The PDK used here is ASAP7 with modified .lib files: the timing, capacitance and power values were changed, while the .lef, .gds and wire RC files are unchanged. All results below are for the modified .lib, and differ from what the original PDK gives.

$ cat src/rtl/signed_minmax_pkg.sv
// Shared types and defaults for the signed min/max frame sequencer.
//   minmax_state_t    : sequencer FSM states
//   DefaultSize       : default sample width (two's complement)
//   DefaultCountWidth : default width of sample counter and index outputs
package signed_minmax_pkg;

    localparam int unsigned DefaultSize       = 8;
    localparam int unsigned DefaultCountWidth = 8;

    typedef enum logic [2:0] {
        StIdle,
        StWait,
        StCmpMax,
        StCmpMin,
        StDone
    } minmax_state_t;

endpackage

$ cat src/rtl/signed_comparator.sv
// Combinational two's-complement comparator.
//   a, b         : signed operands, SIZE bits
//   is_a_greater : a > b (signed)
//   equal        : a == b
module signed_comparator #(
    parameter int unsigned SIZE = 8
) (
    input  logic [SIZE-1:0] a,
    input  logic [SIZE-1:0] b,
    output logic            is_a_greater,
    output logic            equal
);

    assign is_a_greater = $signed(a) > $signed(b);
    assign equal        = (a == b);

endmodule

$ cat src/rtl/signed_minmax_seq.sv
// Frame sequencer reporting the running signed max/min (and first-occurrence index) of a
// sample stream, time-sharing one comparator across a max compare and a min compare.
//   clk, rst           : clock, asynchronous active-high reset
//   start              : opens a frame (IDLE only)
//   in_valid/in_ready  : sample handshake; in_data sample, in_last marks final sample
//   out_valid/out_ready: result handshake; results held in DONE
//   max_val/min_val    : frame extremes; max_idx/min_idx their first indices
//   count              : samples accepted (saturating); busy: FSM not idle
module signed_minmax_seq
    import signed_minmax_pkg::*;
#(
    parameter int unsigned SIZE        = DefaultSize,
    parameter int unsigned COUNT_WIDTH = DefaultCountWidth
) (
    input  logic                   clk,
    input  logic                   rst,
    input  logic                   start,
    input  logic                   in_valid,
    output logic                   in_ready,
    input  logic [SIZE-1:0]        in_data,
    input  logic                   in_last,
    output logic                   out_valid,
    input  logic                   out_ready,
    output logic [SIZE-1:0]        max_val,
    output logic [SIZE-1:0]        min_val,
    output logic [COUNT_WIDTH-1:0] max_idx,
    output logic [COUNT_WIDTH-1:0] min_idx,
    output logic [COUNT_WIDTH-1:0] count,
    output logic                   busy
);

    localparam logic [COUNT_WIDTH-1:0] CountMax = '1;

    minmax_state_t          state_q, state_d;
    logic [SIZE-1:0]        hold_q, hold_d;
    logic                   hold_last_q, hold_last_d;
    logic [SIZE-1:0]        max_val_q, max_val_d;
    logic [SIZE-1:0]        min_val_q, min_val_d;
    logic [COUNT_WIDTH-1:0] max_idx_q, max_idx_d;
    logic [COUNT_WIDTH-1:0] min_idx_q, min_idx_d;
    logic [COUNT_WIDTH-1:0] count_q, count_d;

    logic [SIZE-1:0] cmp_a, cmp_b;
    logic            cmp_gt;
    logic            unused_equal;

    signed_comparator #(
        .SIZE(SIZE)
    ) cmp (
        .a           (cmp_a),
        .b           (cmp_b),
        .is_a_greater(cmp_gt),
        .equal       (unused_equal)
    );

    // Operand order flips between phases so that "a > b" means "hold is a new extreme"
    // in both; strict compare keeps the earliest index on ties.
    always_comb begin
        cmp_a = '0;
        cmp_b = '0;
        unique case (state_q)
            StCmpMax: begin
                cmp_a = hold_q;
                cmp_b = max_val_q;
            end
            StCmpMin: begin
                cmp_a = min_val_q;
                cmp_b = hold_q;
            end
            default: ;
        endcase
    end

    always_comb begin
        state_d     = state_q;
        hold_d      = hold_q;
        hold_last_d = hold_last_q;
        max_val_d   = max_val_q;
        min_val_d   = min_val_q;
        max_idx_d   = max_idx_q;
        min_idx_d   = min_idx_q;
        count_d     = count_q;

        unique case (state_q)
            StIdle: begin
                if (start) begin
                    max_val_d = '0;
                    min_val_d = '0;
                    max_idx_d = '0;
                    min_idx_d = '0;
                    count_d   = '0;
                    state_d   = StWait;
                end
            end
            StWait: begin
                if (in_valid) begin
                    if (count_q == '0) begin
                        max_val_d = in_data;
                        min_val_d = in_data;
                        max_idx_d = '0;
                        min_idx_d = '0;
                        count_d   = COUNT_WIDTH'(1);
                        state_d   = in_last ? StDone : StWait;
                    end else begin
                        hold_d      = in_data;
                        hold_last_d = in_last;
                        state_d     = StCmpMax;
                    end
                end
            end
            StCmpMax: begin
                if (cmp_gt) begin
                    max_val_d = hold_q;
                    max_idx_d = count_q;
                end
                state_d = StCmpMin;
            end
            StCmpMin: begin
                if (cmp_gt) begin
                    min_val_d = hold_q;
                    min_idx_d = count_q;
                end
                // Saturate so a long frame never wraps back to "first sample".
                if (count_q != CountMax) begin
                    count_d = count_q + COUNT_WIDTH'(1);
                end
                state_d = hold_last_q ? StDone : StWait;
            end
            StDone: begin
                if (out_ready) begin
                    state_d = StIdle;
                end
            end
            default: state_d = StIdle;
        endcase
    end

    always_ff @(posedge clk or posedge rst) begin
        if (rst) begin
            state_q     <= StIdle;
            hold_q      <= '0;
            hold_last_q <= 1'b0;
            max_val_q   <= '0;
            min_val_q   <= '0;
            max_idx_q   <= '0;
            min_idx_q   <= '0;
            count_q     <= '0;
        end else begin
            state_q     <= state_d;
            hold_q      <= hold_d;
            hold_last_q <= hold_last_d;
            max_val_q   <= max_val_d;
            min_val_q   <= min_val_d;
            max_idx_q   <= max_idx_d;
            min_idx_q   <= min_idx_d;
            count_q     <= count_d;
        end
    end

    assign in_ready  = (state_q == StWait);
    assign out_valid = (state_q == StDone);
    assign busy      = (state_q != StIdle);
    assign max_val   = max_val_q;
    assign min_val   = min_val_q;
    assign max_idx   = max_idx_q;
    assign min_idx   = min_idx_q;
    assign count     = count_q;

endmodule
$ cat config.mk
export PLATFORM = asap7
export DESIGN_NAME = signed_minmax_seq
export DESIGN_NICKNAME = d
export VERILOG_FILES = /design/src/rtl/signed_minmax_pkg.sv /design/src/rtl/signed_comparator.sv /design/src/rtl/signed_minmax_seq.sv
export SDC_FILE = /design/constraint.sdc
export NUM_CORES = 1
export LEC_CHECK = 0
export ABC_AREA = 1
export BUFFER_PORTS_ARGS = -buffer_cell BUFx2_ASAP7_75t_R
export CORE_ASPECT_RATIO = 0.9
export CORE_MARGIN = 1.5
export CORE_UTILIZATION = 50
export CORNER = TC
export CTS_CLUSTER_SIZE = 28
export DETAILED_ROUTE_END_ITERATION = 8
export PLACE_DENSITY = 0.72
export REMOVE_ABC_BUFFERS = 1
export SYNTH_ARGS = -nofsm -noshare
export SYNTH_HDL_FRONTEND = slang
export SYNTH_SLANG_ARGS = --single-unit
export TC_NLDM_LIB_FILES = /design/modified/asap7sc7p5t_AO_RVT_TT_nldm_211120.lib /design/modified/asap7sc7p5t_INVBUF_RVT_TT_nldm_220122.lib /design/modified/asap7sc7p5t_OA_RVT_TT_nldm_211120.lib /design/modified/asap7sc7p5t_SIMPLE_RVT_TT_nldm_211120.lib /design/modified/asap7sc7p5t_SEQ_RVT_TT_nldm_220123.lib
$ cat constraint.sdc
# times in ps, capacitances in fF
create_clock -name clk -period 840 [get_ports clk]
set_clock_uncertainty 20 [all_clocks]
set_input_delay 252 -clock clk [delete_from_list [all_inputs] [get_ports clk]]
set_output_delay 252 -clock clk [all_outputs]
set_load 1 [all_outputs]
$ cat asap7_excerpts/config.mk
# From asap7/config.mk (excerpt)
# A value set with ?= is a default, which the design's own settings replace.
export DONT_USE_CELLS          = *x1p*_ASAP7* *xp*_ASAP7*
export DONT_USE_CELLS          += SDF* ICG*
export PLACE_DENSITY ?= 0.60
export MIN_ROUTING_LAYER       ?= M2
export MIN_CLK_ROUTING_LAYER   ?= M4
export MAX_ROUTING_LAYER       ?= M7
$ cat asap7_excerpts/tech.lef
# From asap7/lef/asap7_tech_1x_201209.lef (excerpt)
LAYER M2
  TYPE ROUTING ;
  DIRECTION HORIZONTAL ;
  WIDTH 0.018 ;
  PITCH 0.045 0.036 ;
END M2
LAYER M3
  TYPE ROUTING ;
  DIRECTION VERTICAL ;
  PITCH 0.036 ;
  WIDTH 0.018 ;
END M3
LAYER M4
  TYPE ROUTING ;
  DIRECTION HORIZONTAL ;
  PITCH 0.048 ;
  WIDTH 0.024 ;
END M4
LAYER M5
  TYPE ROUTING ;
  DIRECTION VERTICAL ;
  PITCH 0.048 ;
  WIDTH 0.024 ;
END M5
LAYER M6
  TYPE ROUTING ;
  DIRECTION HORIZONTAL ;
  PITCH 0.064 ;
  WIDTH 0.032 ;
END M6
LAYER M7
  TYPE ROUTING ;
  DIRECTION VERTICAL ;
  PITCH 0.064 ;
  WIDTH 0.032 ;
  TYPE ROUTING ;
  DIRECTION VERTICAL ;
END M7
# From asap7/lef/asap7sc7p5t_28_R_1x_220121a.lef (excerpt)
SITE asap7sc7p5t
  CLASS CORE ;
  SIZE 0.054 BY 0.270 ;
END asap7sc7p5t
$ cat asap7_excerpts/setRC.tcl
# From asap7/setRC.tcl (excerpt)
# kohm/um and fF/um, for estimates until the routed wires are extracted.
set_layer_rc -layer M2 -resistance 4.62311E-02 -capacitance 1.84542E-01
set_layer_rc -layer M3 -resistance 3.63251E-02 -capacitance 1.53955E-01
set_layer_rc -layer M4 -resistance 2.03083E-02 -capacitance 1.89434E-01
set_layer_rc -layer M5 -resistance 1.93005E-02 -capacitance 1.71593E-01
set_layer_rc -layer M6 -resistance 1.18619E-02 -capacitance 1.76146E-01
set_layer_rc -layer M7 -resistance 1.25311E-02 -capacitance 1.47030E-01
set_wire_rc -signal -resistance 3.23151E-02 -capacitance 1.73323E-01
set_wire_rc -clock -resistance 5.13971E-02 -capacitance 1.44549E-01
$ cat asap7_excerpts/modified/cells.lib
/* modified .lib (not the original values) */
/* Excerpt of the modified library that the flow read. It holds, for a selection of cell families,
   the type with the most instances after synthesis of run 1. It also covers part of the worst setup
   path after synthesis of run 1. Delay tables are given for some arcs of that path, cut to the rows
   and columns near its slews and loads. Further tables are examples, with their first few index
   points only. All files have the units and conditions of the first. Everything else is left out.
   */
/* /design/modified/asap7sc7p5t_AO_RVT_TT_nldm_211120.lib (modified) */
library (asap7sc7p5t_AO_RVT_TT_nldm_211120) {
  delay_model : table_lookup;
  capacitive_load_unit (1,ff);
  leakage_power_unit : "1pW";
  time_unit : "1ps";
  voltage_unit : "1V";
  input_threshold_pct_fall : 50;
  input_threshold_pct_rise : 50;
  nom_voltage : 0.7;
  output_threshold_pct_fall : 50;
  output_threshold_pct_rise : 50;
  slew_lower_threshold_pct_fall : 10;
  slew_lower_threshold_pct_rise : 10;
  slew_upper_threshold_pct_fall : 90;
  slew_upper_threshold_pct_rise : 90;
  lu_table_template (delay_template_7x7_x1) {
    variable_1 : input_net_transition;
    variable_2 : total_output_net_capacitance;
  }
  cell (AOI22x1_ASAP7_75t_R) {
    area : 0.1458;
    leakage_power () {
      value : 109.332;
    }
    pin (Y) {
      direction : output;
      function : "(!A1 * !B1) + (!A1 * !B2) + (!A2 * !B1) + (!A2 * !B2)";
      max_capacitance : 46.08;
      timing () {
        related_pin : "A1";
        timing_sense : negative_unate;
        timing_type : combinational;
        cell_rise (delay_template_7x7_x1) {
          index_1 ("5, 10");
          index_2 ("0.72, 1.44, 2.88");
          values ( \
            "13.5796, 16.8656, 23.333", \
            "15.3525, 18.5586, 25.0433" \
          );
        }
      }
    }
    pin (A1) {
      direction : input;
      capacitance : 1.14624;
      rise_capacitance : 1.14624;
      fall_capacitance : 1.12745;
    }
    pin (A2) {
      direction : input;
      capacitance : 1.28985;
      rise_capacitance : 1.28979;
      fall_capacitance : 1.28985;
    }
    pin (B1) {
      direction : input;
      capacitance : 1.04588;
      rise_capacitance : 1.04588;
      fall_capacitance : 1.04487;
    }
    pin (B2) {
      direction : input;
      capacitance : 1.19984;
      rise_capacitance : 1.18485;
      fall_capacitance : 1.19984;
    }
  }
}
/* /design/modified/asap7sc7p5t_INVBUF_RVT_TT_nldm_220122.lib (modified) */
library (asap7sc7p5t_INVBUF_RVT_TT_nldm_211120) {
  lu_table_template (delay_template_7x7_x1) {
    variable_1 : input_net_transition;
    variable_2 : total_output_net_capacitance;
  }
  power_lut_template (power_template_7x7_x1) {
    variable_1 : input_transition_time;
    variable_2 : total_output_net_capacitance;
  }
  cell (BUFx12f_ASAP7_75t_R) {
    area : 0.26244;
    pin (Y) {
      direction : output;
      function : "A";
      max_capacitance : 368.64;
      timing () {
        related_pin : "A";
        timing_sense : positive_unate;
        timing_type : combinational;
        cell_fall (delay_template_7x7_x1) {
          index_1 ("40, 80");
          index_2 ("5.76, 11.52");
          values ( \
            "46.0733, 50.1416", \
            "59.716, 64.1165" \
          );
        }
      }
    }
    pin (A) {
      direction : input;
      capacitance : 1.66344;
      rise_capacitance : 1.66344;
      fall_capacitance : 1.6624;
    }
  }
  cell (BUFx2_ASAP7_75t_R) {
    area : 0.0729;
    leakage_power () {
      value : 65.4845;
    }
    pin (Y) {
      direction : output;
      function : "A";
      max_capacitance : 92.16;
      timing () {
        related_pin : "A";
        timing_sense : positive_unate;
        timing_type : combinational;
        cell_rise (delay_template_7x7_x1) {
          index_1 ("10, 20, 40, 80");
          index_2 ("5.76, 11.52");
          values ( \
            "47.3961, 66.6136", \
            "52.6636, 71.8766", \
            "61.9952, 81.2904", \
            "74.5071, 93.9059" \
          );
        }
      }
    }
    pin (A) {
      direction : input;
      capacitance : 0.379338;
      rise_capacitance : 0.379338;
      fall_capacitance : 0.379303;
    }
  }
  cell (INVx1_ASAP7_75t_R) {
    area : 0.04374;
    leakage_power () {
      value : 35.2996;
    }
    pin (Y) {
      direction : output;
      function : "!A";
      max_capacitance : 46.08;
      internal_power () {
        related_pin : "A";
        rise_power (power_template_7x7_x1) {
          index_1 ("5, 10, 20");
          index_2 ("0.72, 1.44, 2.88");
          values ( \
            "0.179932, 0.18464, 0.187821", \
            "0.172031, 0.176472, 0.177832", \
            "0.16926, 0.172068, 0.177649" \
          );
        }
      }
    }
    pin (A) {
      direction : input;
      capacitance : 0.502142;
      rise_capacitance : 0.502142;
      fall_capacitance : 0.501914;
    }
  }
  cell (INVx4_ASAP7_75t_R) {
    area : 0.08748;
    pin (Y) {
      direction : output;
      function : "!A";
      max_capacitance : 184.32;
      timing () {
        related_pin : "A";
        timing_sense : negative_unate;
        timing_type : combinational;
        cell_rise (delay_template_7x7_x1) {
          index_1 ("10, 20");
          index_2 ("2.88, 5.76");
          values ( \
            "8.03662, 10.8505", \
            "10.6959, 14.3516" \
          );
        }
      }
    }
    pin (A) {
      direction : input;
      capacitance : 1.89252;
      rise_capacitance : 1.89224;
      fall_capacitance : 1.89252;
    }
  }
}
/* /design/modified/asap7sc7p5t_OA_RVT_TT_nldm_211120.lib (modified) */
library (asap7sc7p5t_OA_RVT_TT_nldm_211120) {
  lu_table_template (delay_template_7x7_x1) {
    variable_1 : input_net_transition;
    variable_2 : total_output_net_capacitance;
  }
  power_lut_template (power_template_7x7_x1) {
    variable_1 : input_transition_time;
    variable_2 : total_output_net_capacitance;
  }
  cell (OAI21x1_ASAP7_75t_R) {
    area : 0.11664;
    leakage_power () {
      value : 103.663;
    }
    pin (Y) {
      direction : output;
      function : "(!A1 * !A2) + (!B)";
      max_capacitance : 46.08;
      timing () {
        related_pin : "A1";
        timing_sense : negative_unate;
        timing_type : combinational;
        cell_rise (delay_template_7x7_x1) {
          index_1 ("5, 10, 20");
          index_2 ("0.72, 1.44");
          values ( \
            "11.6747, 14.895", \
            "13.3889, 16.6415", \
            "16.9446, 20.366" \
          );
        }
      }
      internal_power () {
        related_pin : "B";
        when : "(!A1 * A2)";
        rise_power (power_template_7x7_x1) {
          index_1 ("5, 10, 20");
          index_2 ("0.72, 1.44");
          values ( \
            "0.516824, 0.522375", \
            "0.50177, 0.511824", \
            "0.495228, 0.498166" \
          );
        }
      }
    }
    pin (A1) {
      direction : input;
      capacitance : 0.867672;
      rise_capacitance : 0.867672;
      fall_capacitance : 0.855699;
    }
    pin (A2) {
      direction : input;
      capacitance : 0.742948;
      rise_capacitance : 0.742948;
      fall_capacitance : 0.742889;
    }
    pin (B) {
      direction : input;
      capacitance : 0.975538;
      rise_capacitance : 0.973869;
      fall_capacitance : 0.975538;
    }
  }
}
/* /design/modified/asap7sc7p5t_SIMPLE_RVT_TT_nldm_211120.lib (modified) */
library (asap7sc7p5t_SIMPLE_RVT_TT_nldm_211120) {
  lu_table_template (delay_template_7x7_x1) {
    variable_1 : input_net_transition;
    variable_2 : total_output_net_capacitance;
  }
  cell (AND3x1_ASAP7_75t_R) {
    area : 0.08748;
    leakage_power () {
      value : 38.2888;
    }
    pin (Y) {
      direction : output;
      function : "(A * B * C)";
      max_capacitance : 46.08;
      timing () {
        related_pin : "A";
        timing_sense : positive_unate;
        timing_type : combinational;
        cell_rise (delay_template_7x7_x1) {
          index_1 ("10, 20, 40");
          index_2 ("0.72, 1.44");
          values ( \
            "31.7826, 37.0293", \
            "35.7092, 40.805", \
            "42.3851, 47.6339" \
          );
        }
      }
    }
    pin (A) {
      direction : input;
      capacitance : 0.448214;
      rise_capacitance : 0.447718;
      fall_capacitance : 0.448214;
    }
    pin (B) {
      direction : input;
      capacitance : 0.420291;
      rise_capacitance : 0.420291;
      fall_capacitance : 0.411237;
    }
    pin (C) {
      direction : input;
      capacitance : 0.41974;
      rise_capacitance : 0.41974;
      fall_capacitance : 0.409851;
    }
  }
  cell (NAND2x1_ASAP7_75t_R) {
    area : 0.08748;
    leakage_power () {
      value : 53.8289;
    }
    pin (Y) {
      direction : output;
      function : "(!A) + (!B)";
      max_capacitance : 46.08;
      timing () {
        related_pin : "A";
        timing_sense : negative_unate;
        timing_type : combinational;
        cell_rise (delay_template_7x7_x1) {
          index_1 ("5, 10, 20");
          index_2 ("0.72, 1.44, 2.88");
          values ( \
            "15.1506, 19.4783, 27.9193", \
            "17.655, 22.1248, 30.5377", \
            "22.996, 27.3816, 35.8986" \
          );
        }
      }
    }
    pin (A) {
      direction : input;
      capacitance : 0.802048;
      rise_capacitance : 0.802048;
      fall_capacitance : 0.772717;
    }
    pin (B) {
      direction : input;
      capacitance : 0.802168;
      rise_capacitance : 0.800963;
      fall_capacitance : 0.802168;
    }
  }
  cell (NOR2x1_ASAP7_75t_R) {
    area : 0.08748;
    leakage_power () {
      value : 32.0045;
    }
    pin (Y) {
      direction : output;
      function : "(!A * !B)";
      max_capacitance : 46.08;
      timing () {
        related_pin : "A";
        timing_sense : negative_unate;
        timing_type : combinational;
        cell_rise (delay_template_7x7_x1) {
          index_1 ("5, 10, 20");
          index_2 ("0.72, 1.44");
          values ( \
            "11.8701, 15.4584", \
            "13.7931, 17.4097", \
            "16.8464, 20.8708" \
          );
        }
      }
    }
    pin (A) {
      direction : input;
      capacitance : 1.06144;
      rise_capacitance : 1.02157;
      fall_capacitance : 1.06144;
    }
    pin (B) {
      direction : input;
      capacitance : 1.07821;
      rise_capacitance : 1.07821;
      fall_capacitance : 1.07559;
    }
  }
  cell (OR3x1_ASAP7_75t_R) {
    area : 0.08748;
    leakage_power () {
      value : 54.3326;
    }
    pin (Y) {
      direction : output;
      function : "(A) + (B) + (C)";
      max_capacitance : 46.08;
      timing () {
        related_pin : "A";
        timing_sense : positive_unate;
        timing_type : combinational;
        cell_rise (delay_template_7x7_x1) {
          index_1 ("5, 10");
          index_2 ("0.72, 1.44, 2.88");
          values ( \
            "23.6824, 29.1297, 39.4816", \
            "26.6651, 32.1021, 42.4704" \
          );
        }
      }
    }
    pin (A) {
      direction : input;
      capacitance : 0.544188;
      rise_capacitance : 0.544188;
      fall_capacitance : 0.542259;
    }
    pin (B) {
      direction : input;
      capacitance : 0.508817;
      rise_capacitance : 0.498404;
      fall_capacitance : 0.508817;
    }
    pin (C) {
      direction : input;
      capacitance : 0.50908;
      rise_capacitance : 0.497695;
      fall_capacitance : 0.50908;
    }
  }
  cell (TIEHIx1_ASAP7_75t_R) {
    area : 0.04374;
    leakage_power () {
      value : 0.543636;
    }
    pin (H) {
      direction : output;
      function : "1";
    }
  }
  cell (XOR2x2_ASAP7_75t_R) {
    area : 0.16038;
    leakage_power () {
      value : 138.791;
    }
    pin (Y) {
      direction : output;
      function : "(A * !B) + (!A * B)";
      max_capacitance : 92.16;
      timing () {
        related_pin : "A";
        timing_sense : positive_unate;
        timing_type : combinational;
        when : "!B";
        cell_rise (delay_template_7x7_x1) {
          index_1 ("5, 10, 20");
          index_2 ("1.44, 2.88, 5.76");
          values ( \
            "31.5803, 36.9362, 46.1153", \
            "33.2341, 38.5863, 47.7653", \
            "36.3006, 41.6279, 50.7748" \
          );
        }
      }
    }
    pin (A) {
      direction : input;
      capacitance : 0.699836;
      rise_capacitance : 0.637752;
      fall_capacitance : 0.699836;
    }
    pin (B) {
      direction : input;
      capacitance : 0.738744;
      rise_capacitance : 0.738744;
      fall_capacitance : 0.732896;
    }
  }
}
/* /design/modified/asap7sc7p5t_SEQ_RVT_TT_nldm_220123.lib (modified) */
library (asap7sc7p5t_SEQ_RVT_TT_nldm_220123) {
  lu_table_template (delay_template_7x7) {
    variable_1 : input_net_transition;
    variable_2 : total_output_net_capacitance;
  }
  power_lut_template (passive_power_template_7x1) {
    variable_1 : input_transition_time;
  }
  cell (DFFASRHQNx1_ASAP7_75t_R) {
    area : 0.37908;
    leakage_power () {
      value : 222.187;
    }
    pin (QN) {
      direction : output;
      function : "IQN";
      max_capacitance : 46.08;
      timing () {
        related_pin : "CLK";
        timing_sense : non_unate;
        timing_type : rising_edge;
        cell_fall (delay_template_7x7) {
          index_1 ("5, 10, 20");
          index_2 ("0.72, 1.44, 2.88, 5.76");
          values ( \
            "87.8914, 97.6634, 112.923, 135.484", \
            "90.7667, 100.561, 115.828, 138.389", \
            "96.4071, 106.204, 121.474, 144.039" \
          );
        }
      }
    }
    pin (CLK) {
      direction : input;
      capacitance : 0.351803;
      rise_capacitance : 0.351803;
      fall_capacitance : 0.350433;
      internal_power () {
        when : "(!D * !RESETN * !SETN * !QN)";
        rise_power (passive_power_template_7x1) {
          index_1 ("5, 10");
          values ( \
            "0.416542, 0.412008" \
          );
        }
      }
    }
    pin (D) {
      direction : input;
      capacitance : 0.426876;
      rise_capacitance : 0.426876;
      fall_capacitance : 0.424654;
    }
    pin (RESETN) {
      direction : input;
      capacitance : 0.56224;
      rise_capacitance : 0.56224;
      fall_capacitance : 0.560366;
    }
    pin (SETN) {
      direction : input;
      capacitance : 0.820382;
      rise_capacitance : 0.818702;
      fall_capacitance : 0.820382;
    }
    ff (IQN,IQNN) {
      clear : "!SETN";
      clocked_on : "CLK";
      next_state : "!D";
      preset : "!RESETN";
    }
  }
}
# results with the modified .lib
# ---- Use of the excerpt's cells after synthesis of run 1
# cell_type n area_um2
set synth_cell_usage {}
lappend synth_cell_usage {INVx1 75 3.280}
lappend synth_cell_usage {OAI21x1 71 8.281}
lappend synth_cell_usage {DFFASRHQNx1 52 19.712}
lappend synth_cell_usage {NAND2x1 29 2.537}
lappend synth_cell_usage {AOI22x1 22 3.208}
lappend synth_cell_usage {NOR2x1 21 1.837}
lappend synth_cell_usage {BUFx2 12 0.875}
lappend synth_cell_usage {AND3x1 11 0.962}
lappend synth_cell_usage {XOR2x2 8 1.283}
lappend synth_cell_usage {BUFx12f 5 1.312}
lappend synth_cell_usage {INVx4 1 0.087}
lappend synth_cell_usage {OR3x1 1 0.087}
lappend synth_cell_usage {TIEHIx1 1 0.044}
lappend synth_cell_usage {{types not in the excerpt (15)} 73 9.258}
lappend synth_cell_usage {total 382 52.765}

# ---- Worst setup path after synthesis of run 1, arc by arc
# No wires, ideal clock.
dict set report synth_path_start {
  kind {flip-flop to output port}
  launch_clk_at_ps 0.0
}
# cell_type pins edge_in_out input_slew_ps output_load_fF cell_delay_ps
set synth_path_arcs {}
lappend synth_path_arcs {DFFASRHQNx1 CLK->QN rise->fall 0.0 1.66 97.1}
lappend synth_path_arcs {BUFx12f A->Y fall->fall 49.3 8.34 51.1}
lappend synth_path_arcs {INVx4 A->Y fall->rise 19.5 3.62 11.5}
lappend synth_path_arcs {AND3x1 A->Y rise->rise 12.8 0.88 34.0}
lappend synth_path_arcs {BUFx2 A->Y rise->rise 19.7 9.40 64.6}
lappend synth_path_arcs {BUFx2 A->Y rise->rise 74.5 11.32 91.5}
dict set report synth_capture {
  arrival_time_ps 349.9
  t_required_ps 568.0
  path_slack_ps 218.1
}

# results with the modified .lib
==> impl_results.md, run 1 <==
* Unrepaired setup endpoints after global routing: false
* Final worst path period share at 85.87%
* Max Fclk at approximately 1.4 GHz
* Maximum cell stage delay along the critical path at 126 ps
* CP max-delay cell: DFFASRHQNx1_ASAP7_75t_R
* Clock Path Buffers at 2
* Per-cell via count in the routed design at 7.085
* Quantity of I/O buffers inserted on ports at 56
* Number of cells on the worst reg-to-reg path at 9
* Async SR Flop Fraction at 100.0%
* Overall routed net length at around 1200 um
* Max Cap Violations at 0
* CTS tree: done
* CP Data Required Time at approximately 570 ps
* Instance area after placement at just under 60 sq um
* Arrival @ worst endpoint at ~450 ps
* Antenna-violating nets left at 0
* Startpoint types: register
* Post-Place Setup Slack at 161.0 ps
* Buffer count from post-CTS setup fixing at 0
* Dominant cells by area after synthesis: DFFASRHQNx1_ASAP7_75t_R (37%), OAI21x1_ASAP7_75t_R (16%), INVx1_ASAP7_75t_R (6.2%)
* Design Area, Final at ~60 sq um
* Net count, final at just under 500
* Diodes inserted at 0
* Hold Violations, Final at 0
* Number of sinks handled by clock tree synthesis at 52
* DR vias at slightly below 4000
* Measured slew at the worst slew-check pin at 210.7 ps
* Share of the synthesized area in the top cell type at between 30% and 40%
* Starting Density at between 50% and 60%
* Skew-Pair Late Insertion Delay at between 90 and 100 ps
* Number of setup violations in the final report at 0
* Sequential share of the synthesized area at about 37%
* Biggest area consumer among synthesized cells: DFFASRHQNx1_ASAP7_75t_R
* Combined area of all synthesized cells at around 53 sq um
* Vias in the first global route at around 3600
* Min-delay worst type: reg2reg
* Count of boundary I/O pins at 57
* CP Class: reg2out
* Global placement routability congestion at around 0.54
* Most frequent cell after synthesis: INVx1_ASAP7_75t_R
* Maximum vdd ir drop at about 2400 uV
* First-pass detailed-route iteration total at 4
* Post-CTS clock slew at the launch and capture registers of the worst setup and hold paths at roughly 43 ps
* Count of unresolved DRC violations after routing at 0
* Overflow after GRT at 0
* Number of standard cells after synthesis at approximately 380
* PwrDens at about 6100 mW/mm^2
* Share of layout cells above drive strength 1 at 19.05%
* Iter 0 DRT Violations at between 70 and 80
* Placeable core region at 102.1 sq um
* Top fanout value on the critical path at 9
* Leading post-synthesis cells by instance count: INVx1_ASAP7_75t_R (75), OAI21x1_ASAP7_75t_R (71), DFFASRHQNx1_ASAP7_75t_R (52)
* Crit path setup slack, layout at 118.7 ps
* Post-CTS Hold Buffers at 0
* Die height at ~13 um
* Yosys warning total at 1
* Headroom to the max-slew limit at ~34%
* Overall die area at about 180 sq um
* DR WL/cell at between 2 and 2.5 um
* Pin count of the biggest net entering global routing at 53
* Tmin final at slightly above 700 ps
* Area grow syn2layout at 13.93%
* Die X-Extent at 13.83 um
* Worst hold stages at 3
* Worst Hold Slack at just under 70 ps
* Mean post-synth cell area at 0.1381 sq um
* Pins Over Slew Limit at 0
* Resized Gates After CTS at 0
* Netlist cell types at 28
* Maximum level of the CTS H-tree at 2
* Share of the core filled with cells at roughly 59%
* Total negative slack at 0 ps
* Status: completed
* Final HPWL from detailed placement at 855.5 um
* P_leak at ~28 nW
* Total Routing Usage GR at about 8.0%
* Capturing element type of the critical path: output port
* First-pass GRT wire length at 1844 um
* Row count at 35
* Critical Path, Cell by Cell: BUFx6f -> INVx4 -> AND3x1 -> BUFx2
* Flip-flop cell with the highest count after synthesis: DFFASRHQNx1_ASAP7_75t_R
* Synthesized flop and latch total at 52
* Total CTS buffers at 5
* Root cell of the clock tree: BUFx4_ASAP7_75t_R
==> state kept, by name, summed over array words and instances (netlist names) <==
register,flops
count,8
max_idx,8
state_q,3
hold_q,8
max_val,8
min_val,8
min_idx,8
hold_last_q,1
==> final timing paths <==
path	to	slack, ps	start
hold / removal	min_idx[0]	68	min_idx[0]
min in group asynchronous	max_idx[4]	157	rst
setup reg to reg	max_idx[2]	135	state_q[2]
setup / recovery	in_ready	119	state_q[0]
hold reg to reg	min_idx[0]	68	min_idx[0]
max in group asynchronous	min_val[1]	600	rst
==> area by class of cell <==
cell class | count | area, sq um
Sequential cell | 52 | 19.71
Clock buffer | 6 | 0.6269
Tie cell | 52 | 2.274
Inverter | 78 | 3.572
Fill cell | 597 | 41.95
Multi-Input combinational cell | 230 | 26.67
Timing Repair Buffer | 63 | 5.103
Clock inverter | 2 | 0.1166
Tap cell | 70 | 2.041
==> cell families after synthesis <==
group | count (synthesis) | share of synthesized area (%)
and+or+nand+nor | 71 | 13.01
xor gates and xnor gates | 12 | 3.675
other | 1 | 0.08290
buffers and inverters | 99 | 12.02
AOI/OAI and AO/OA | 147 | 33.85
DFF | 52 | 37.36
==> power breakdown <==
part	internal, W	switching, W
clock network	0.0000161	0.0000195
registers	0.000116	0.0000128
logic	0.0000804	0.000123
total	0.000212	0.000155
==> per-stage QoR <==
| step | power (W) | std cells |
|---|---|---|
| 2_1_floorplan | 0.0002898 | 412 |
| 3_3_place_gp | 0.0003324 | 545 |
| 3_5_place_dp | 0.0003346 | 545 |
| 4_1_cts | 0.0003677 | 553 |
| 5_1_grt | 0.0003807 | 553 |
| 6_report | 0.0003675 | 553 |
==> cell usage in the layout, fill, tap and decap left out <==
master	instances
INVx1_ASAP7_75t_R	75
OAI21x1_ASAP7_75t_R	71
BUFx2_ASAP7_75t_R	56
DFFASRHQNx1_ASAP7_75t_R	52
TIEHIx1_ASAP7_75t_R	52
NAND2x1_ASAP7_75t_R	29
AOI22x1_ASAP7_75t_R	22
NOR2x1_ASAP7_75t_R	21
OAI22x1_ASAP7_75t_R	19
AO21x1_ASAP7_75t_R	15
AND3x1_ASAP7_75t_R	11
AO32x1_ASAP7_75t_R	10
XOR2x2_ASAP7_75t_R	8
AOI21x1_ASAP7_75t_R	7
BUFx6f_ASAP7_75t_R	7
BUFx4_ASAP7_75t_R	5
XNOR2x2_ASAP7_75t_R	3
INVx2_ASAP7_75t_R	3
OA21x2_ASAP7_75t_R	3
NAND3x2_ASAP7_75t_R	2
NOR3x1_ASAP7_75t_R	2
AND2x2_ASAP7_75t_R	2
AND4x1_ASAP7_75t_R	2
INVx8_ASAP7_75t_R	1
INVx4_ASAP7_75t_R	1
XNOR2x1_ASAP7_75t_R	1
NAND3x1_ASAP7_75t_R	1
OR3x1_ASAP7_75t_R	1
BUFx4f_ASAP7_75t_R	1
==> per-layer routing <==
metal  track usage (%)  routed length (um)
M2               18.80                 442
M3               16.13                 567
M4               1.875                 108
M5               1.973                  34
M6                   0                   0
M7                   0                   0
==> critical path, delay by kind of cell, from the launching register on <==
kind / cells / cell delay [ps]
buf+inv: 3 / 140
flops: 1 / 126
simple gates: 1 / 84
Note: power is estimated with default switching activity, not from simulation.
==> run 2, diff against run 1 <==
--- a/config.mk
+++ b/config.mk
@@ -13,7 +13,7 @@
 export CORNER = TC
 export CTS_CLUSTER_SIZE = 28
 export DETAILED_ROUTE_END_ITERATION = 8
-export PLACE_DENSITY = 0.72
+export PLACE_DENSITY = 0.82
 export REMOVE_ABC_BUFFERS = 1
 export SYNTH_ARGS = -nofsm -noshare
 export SYNTH_HDL_FRONTEND = slang
# results with the modified .lib
==> run 2 against run 1 <==
  * Power is 7.2% higher
  * Critical path depth rose by 7
  * Maximum frequency grew 0.37%
  * Largest power group unchanged
  * Wire length decreased by 0.43%
  * Cell area is 1.0% higher
  * Count of clock-buffer cells in the layout grew 2
  * Core utilization up 0.60 points
  * Non-clock buffer count decreased by 1
  * Sequential cell count did not move
==> impl_results.md, run 2 (same netlist as run 1, synthesis figures left out) <==
* Vias in the first global route at about 3600
* Maximum vdd ir drop at 2542 uV
* First-pass GRT wire length at between 1500 and 2000 um
* Most common library cell in the layout ignoring fill and taps: INVx1_ASAP7_75t_R
* PwrDens at approximately 6500 mW/mm^2
* Die X-Extent at ~14 um
* Number of sinks handled by clock tree synthesis at between 50 and 60
* Pin count of the biggest net entering global routing at 53
* CTS tree: done
* Skew-Pair Late Insertion Delay at 98 ps
* CP Data Required Time at ~890 ps
* Share of layout cells above drive strength 1 at around a fifth
* Clock Path Buffers at 2
* Maximum cell stage delay along the critical path at about 170 ps
* DR vias at 3883
* Startpoint types: register
* Row count at 35
* Starting Density at ~52%
* Per-cell via count in the routed design at between 7 and 8
* Buffer count from post-CTS setup fixing at 0
* Overall routed net length at between 1000 and 1500 um
* Tmin final at between 700 and 800 ps
* Total Routing Usage GR at under 10%
* P_leak at 28.61 nW
* Reg2reg end: min_idx[7]
* Critical Path, Cell by Cell: NAND2x1 -> NOR2x1 -> BUFx6f -> AOI22x1 -> OAI22x1 -> AND2x2 -> AOI21x1 -> OAI21x1 -> AOI21x1 -> OAI21x1 -> OAI21x1
* Resized Gates After CTS at 0
* Arrival @ worst endpoint at between 700 and 800 ps
* Diodes inserted at 0
* DR WL/cell at a little over 2 um
* Total stage count of the critical path at 11
* Max Fclk at 1.392 GHz
* Worst reg2reg startpoint: state_q[2]
* Placeable core region at 102.1 sq um
* Count of unresolved DRC violations after routing at 0
* Count of boundary I/O pins at 57
* Hold Violations, Final at 0
* Pins Over Slew Limit at 0
* Net count, final at approximately 500
* Post-Place Setup Slack at around 150 ps
* Area grow syn2layout at 15.09%
* Antenna-violating nets left at 0
* Overflow after GRT at 0
* Status: completed
* Family with the most delay on the worst path: compound AO/OA/AOI/OAI gates
* Measured slew at the worst slew-check pin at ~210 ps
* Post-CTS clock slew at the launch and capture registers of the worst setup and hold paths at around 44 ps
* WP buf/inv at 1
* Timing startpoint of the critical path: state_q[2]
* Quantity of I/O buffers inserted on ports at 56
* First-pass detailed-route iteration total at 4
* Min-delay worst type: reg2reg
* Root cell of the clock tree: BUFx4_ASAP7_75t_R
* Capturing element type of the critical path: register
* Crit path setup slack, layout at ~120 ps
* Share of the core filled with cells at 59.50%
* Headroom to the max-slew limit at about a third
* Total CTS buffers at 5
* Max Cap Violations at 0
* Instance area after placement at ~59 sq um
* Capture point of the worst path: min_idx[7]
* CP max-delay cell: DFFASRHQNx1_ASAP7_75t_R
* Number of setup violations in the final report at 0
* Final HPWL from detailed placement at ~850 um
* Iter 0 DRT Violations at between 70 and 80
* Die height at around 13 um
* Total negative slack at 0 ps
* Worst Hold Slack at 68.26 ps
* Top fanout value on the critical path at 16
* Number of cells on the worst reg-to-reg path at 11
* Most frequent cells in the layout: INVx1_ASAP7_75t_R (75), OAI21x1_ASAP7_75t_R (71), BUFx2_ASAP7_75t_R (56), DFFASRHQNx1_ASAP7_75t_R (52), TIEHIx1_ASAP7_75t_R (52)
* Worst R2R Setup Slack at ~120 ps
* Top cell by count, worst path: OAI21x1_ASAP7_75t_R
* Post-CTS Hold Buffers at 0
* Design Area, Final at 60.73 sq um
* Maximum level of the CTS H-tree at 2
* Overall die area at approximately 180 sq um
* Global placement routability congestion at about 0.54
* CP Class: reg2reg
* Unrepaired setup endpoints after global routing: false
* Final worst path period share at approximately 86%
==> run 2: final cells by class <==
class | instances | area (sq um)
Clock buffer | 8 | 1.502
Fill cell | 542 | 41.33
Inverter | 78 | 3.572
Multi-Input combinational cell | 230 | 26.67
Sequential cell | 52 | 19.71
Tap cell | 70 | 2.041
Tie cell | 52 | 2.274
Timing Repair Buffer | 62 | 4.957
==> run 2: worst min-delay path: stages (launching register included) <==
cell	delay, ps
DFFASRHQNx1_ASAP7_75t_R	98
INVx1_ASAP7_75t_R	12
OAI21x1_ASAP7_75t_R	9
OAI21x1_ASAP7_75t_R	7
==> run 2: worst min path at each step <==
stage	start	endpoint	depth (start not counted)
after global routing	min_idx[6]	min_idx[6]	3
after global placement	min_idx[6]	min_idx[6]	3
after CTS	min_idx[6]	min_idx[6]	3
after floorplan	max_idx[0]	max_idx[0]	3
after detailed placement	min_idx[6]	min_idx[6]	3
final	max_idx[7]	max_idx[7]	3
==> run 2: metal layers <==
| metal | GRT usage (%) | wire length (um) |
|---|---|---|
| M2 | 18.24 | 404 |
| M3 | 16.13 | 577 |
| M4 | 2.206 | 138 |
| M5 | 1.331 | 27 |
| M6 | 0 | 0 |
| M7 | 0 | 0 |
==> run 2: report_power, final <==
| part | total, W | switching (W) | internal, W | leakage, nW |
|---|---|---|---|---|
| Combinational | 0.000202 | 0.000122 | 0.0000797 | 21.5 |
| Clock | 0.0000630 | 0.0000201 | 0.0000429 | 1.04 |
| Sequential | 0.000129 | 0.0000129 | 0.000116 | 6.04 |
| Total | 0.000394 | 0.000155 | 0.000239 | 28.6 |
==> run 2: per-stage QoR <==
step                std cells  power (W)
floorplan                 412  0.0002898
global placement          544  0.0003310
detailed placement        544  0.0003336
CTS                       552  0.0003939
global route              552  0.0004066
finish                    552  0.0003939
==> run 3, diff against run 2 <==
--- a/config.mk
+++ b/config.mk
@@ -5,15 +5,15 @@
 export SDC_FILE = /design/constraint.sdc
 export NUM_CORES = 1
 export LEC_CHECK = 0
-export ABC_AREA = 1
 export BUFFER_PORTS_ARGS = -buffer_cell BUFx2_ASAP7_75t_R
+export CELL_PAD_IN_SITES_DETAIL_PLACEMENT = 1
+export CELL_PAD_IN_SITES_GLOBAL_PLACEMENT = 2
 export CORE_ASPECT_RATIO = 0.9
-export CORE_MARGIN = 1.5
-export CORE_UTILIZATION = 50
+export CORE_UTILIZATION = 42
 export CORNER = TC
 export CTS_CLUSTER_SIZE = 28
 export DETAILED_ROUTE_END_ITERATION = 8
-export PLACE_DENSITY = 0.82
+export PLACE_DENSITY = 0.95
 export REMOVE_ABC_BUFFERS = 1
 export SYNTH_ARGS = -nofsm -noshare
 export SYNTH_HDL_FRONTEND = slang
# results with the modified .lib
==> run 3 against run 2 <==
  * Die area increased by 13%
  * Cell count increased by 16%
  * Core utilization decreased by 12 points
  * Critical path depth decreased by 6
  * Sequential power increased by 44%
  * Worst hold slack improved by 23 ps
  * Synthesized cell count increased by 25%
  * Maximum frequency decreased by 9.4%
  * Cell area increased by 14%
  * Critical endpoint is now in_ready
==> impl_results.md, run 3 <==
* Status: completed
* Quantity of I/O buffers inserted on ports at 56
* Overall die area at around 200 sq um
* P_leak at approximately 30 nW
* Critical Path, Cell by Cell: BUFx6f -> INVx2 -> AND3x1 -> BUFx6f -> BUFx2
* Flip-flop cell with the highest count after synthesis: DFFASRHQNx1_ASAP7_75t_R
* Maximum level of the CTS H-tree at 2
* Number of setup violations in the final report at 0
* Pin count of the biggest net entering global routing at 53
* Top fanout value on the critical path at 30
* Async SR Flop Fraction at 100.0%
* Total chip power at approximately 0.00070 W
* DR vias at around 5100
* Diodes inserted at 0
* Leading post-synthesis cells by instance count: INVx1_ASAP7_75t_R (57), DFFASRHQNx1_ASAP7_75t_R (52), NAND2x1_ASAP7_75t_R (44)
* Instance area after placement at 67.86 sq um
* Top routing layer in use: M5
* Sequential share of the synthesized area at roughly a third
* Pins Over Slew Limit at 0
* Maximum cell stage delay along the critical path at 146 ps
* Total negative slack at 0 ps
* Unrepaired setup endpoints after global routing: false
* Overflow after GRT at 0
* Skew-Pair Late Insertion Delay at between 100 and 150 ps
* Design Area, Final at between 60 and 70 sq um
* Placeable core region at about 140 sq um
* Count of boundary I/O pins at 57
* CTS tree: done
* Share of the synthesized area in the top cell type at a little under a third
* Starting Density at 42.82%
* Startpoint types: register
* First-pass detailed-route iteration total at 4
* Die X-Extent at approximately 15 um
* Number of sinks handled by clock tree synthesis at between 50 and 60
* Capturing element type of the critical path: output port
* Row count at 42
* Dominant cells by area after synthesis: DFFASRHQNx1_ASAP7_75t_R (32%), NAND2x1_ASAP7_75t_R (6.2%), AO21x1_ASAP7_75t_R (5.1%)
* Number of standard cells after synthesis at around 480
* Root cell of the clock tree: BUFx4_ASAP7_75t_R
* Top cell by count, worst path: BUFx6f_ASAP7_75t_R
* Number of placed cells counting well taps at about 630
* Tmin final at between 700 and 800 ps
* PwrDens at slightly above 10000 mW/mm^2
* Mean post-synth cell area at ~0.13 sq um
* Resized Gates After CTS at 0
* Final HPWL from detailed placement at between 1000 and 1500 um
* Routed length on M2 at 601 um
* Measured slew at the worst slew-check pin at 280.2 ps
* Share of the core filled with cells at between 40% and 50%
* Max Cap Violations at 0
* Min-delay worst type: reg2reg
* Antenna-violating nets left at 0
* Most frequent cells in the layout: INVx1_ASAP7_75t_R (57), BUFx2_ASAP7_75t_R (57), DFFASRHQNx1_ASAP7_75t_R (52), TIEHIx1_ASAP7_75t_R (52), NAND2x1_ASAP7_75t_R (44)
* Post-CTS Hold Buffers at 0
* Global placement routability congestion at 0.5699
* Vias in the first global route at ~4800
* Post-CTS clock slew at the launch and capture registers of the worst setup and hold paths at around 44 ps
* Clock Path Buffers at 2
* CP Data Required Time at 568 ps
* Overall routed net length at ~1600 um
* Die height at roughly 13 um
* Routed wl M4 at roughly 150 um
* Netlist cell types at 39
* CP max-delay cell: DFFASRHQNx1_ASAP7_75t_R
* Maximum vdd ir drop at about 3500 uV
* Most frequent cell after synthesis: INVx1_ASAP7_75t_R
* Headroom to the max-slew limit at approximately 12%
* DR WL/cell at about 2.5 um
* Max Fclk at between 1 and 1.5 GHz
* Net count, final at between 500 and 600
* CP Class: reg2out
* Total Routing Usage GR at approximately 10%
* Arrival @ worst endpoint at 521 ps
* Hold Violations, Final at 0
* Yosys warning total at 1
* Share of layout cells above drive strength 1 at 29.21%
* Buffer count from post-CTS setup fixing at 0
* Combined area of all synthesized cells at 61.62 sq um
* Per-cell via count in the routed design at ~8.0
* Synthesized flop and latch total at 52
* Total CTS buffers at 5
* Area grow syn2layout at 11.93%
* Biggest area consumer among synthesized cells: DFFASRHQNx1_ASAP7_75t_R
* M3 routed WL at just over 800 um
* Iter 0 DRT Violations at ~220
* Final worst path period share at 94.43%
* Count of unresolved DRC violations after routing at 0
* First-pass GRT wire length at between 2000 and 3000 um
* Non-filler instance count after layout at between 600 and 700
==> run 3: cell count changes in the layout (fill, tap and decap cells not counted), sizes merged, moves of 21 or more <==
cell,change
OR4,+24
AOI22,-21
AO21,+21
AND3,+21
OAI21,-64
OR3,+21
==> run 3: cell type report <==
class	count	area, sq um
Fill cell	1001	74.94
Multi-Input combinational cell	320	35.04
Sequential cell	52	19.71
Timing Repair Buffer	68	5.832
Inverter	58	2.552
Tap cell	84	2.449
Tie cell	52	2.274
Clock buffer	7	1.021
Clock inverter	1	0.08748
==> run 3: report_power, final <==
group	switching [W]	internal, W
Combinational	0.000229	0.000237
Clock	0.0000213	0.0000288
Sequential	0.0000303	0.000156
Total	0.000280	0.000421
==> run 3: per-stage QoR <==
stage | worst slack (ps) | hold WS [ps]
after global placement | 115.2 | 91.39
after detailed placement | 105.4 | 91.84
final | 46.76 | 91.04
after global routing | 31.43 | 94.60
after CTS | 50.00 | 91.91
after floorplan | -122.6 | 83.80
==> run 3: worst max-delay path: cells and delay by family (launching register included) <==
| family | cells | cell delay, ps |
|---|---|---|
| and+or+nand+nor | 1 | 47 |
| buffers and inverters | 4 | 223 |
| DFF | 1 | 146 |
==> run 3: final timing paths <==
check,from,endpoint,slack [ps],cells after the start
min reg2reg,count[4],count[4],91,1
max in group asynchronous,rst,hold_last_q,598,3
max,state_q[0],in_ready,47,5
max reg2reg,state_q[0],max_idx[2],87,10
min,count[4],count[4],91,1
min in group asynchronous,rst,min_idx[2],151,3
==> run 3: logic make-up after synthesis <==
logic type                Yosys count  share of synthesized area (%)
other                               1                        0.07099
AOI/OAI and AO/OA                 137                          27.14
DFF                                52                          31.99
xor gates and xnor gates            4                          1.041
buffers and inverters             106                          11.07
and+or+nand+nor                   179                          28.68
==> run 3: metal layers <==
layer / vias to the layer above / track usage (%)
M2: 2887 / 23.77
M7: - / 0
M6: 0 / 0
M5: 0 / 2.033
M3: 355 / 21.05
M1: 1814 / -
M4: 49 / 1.657
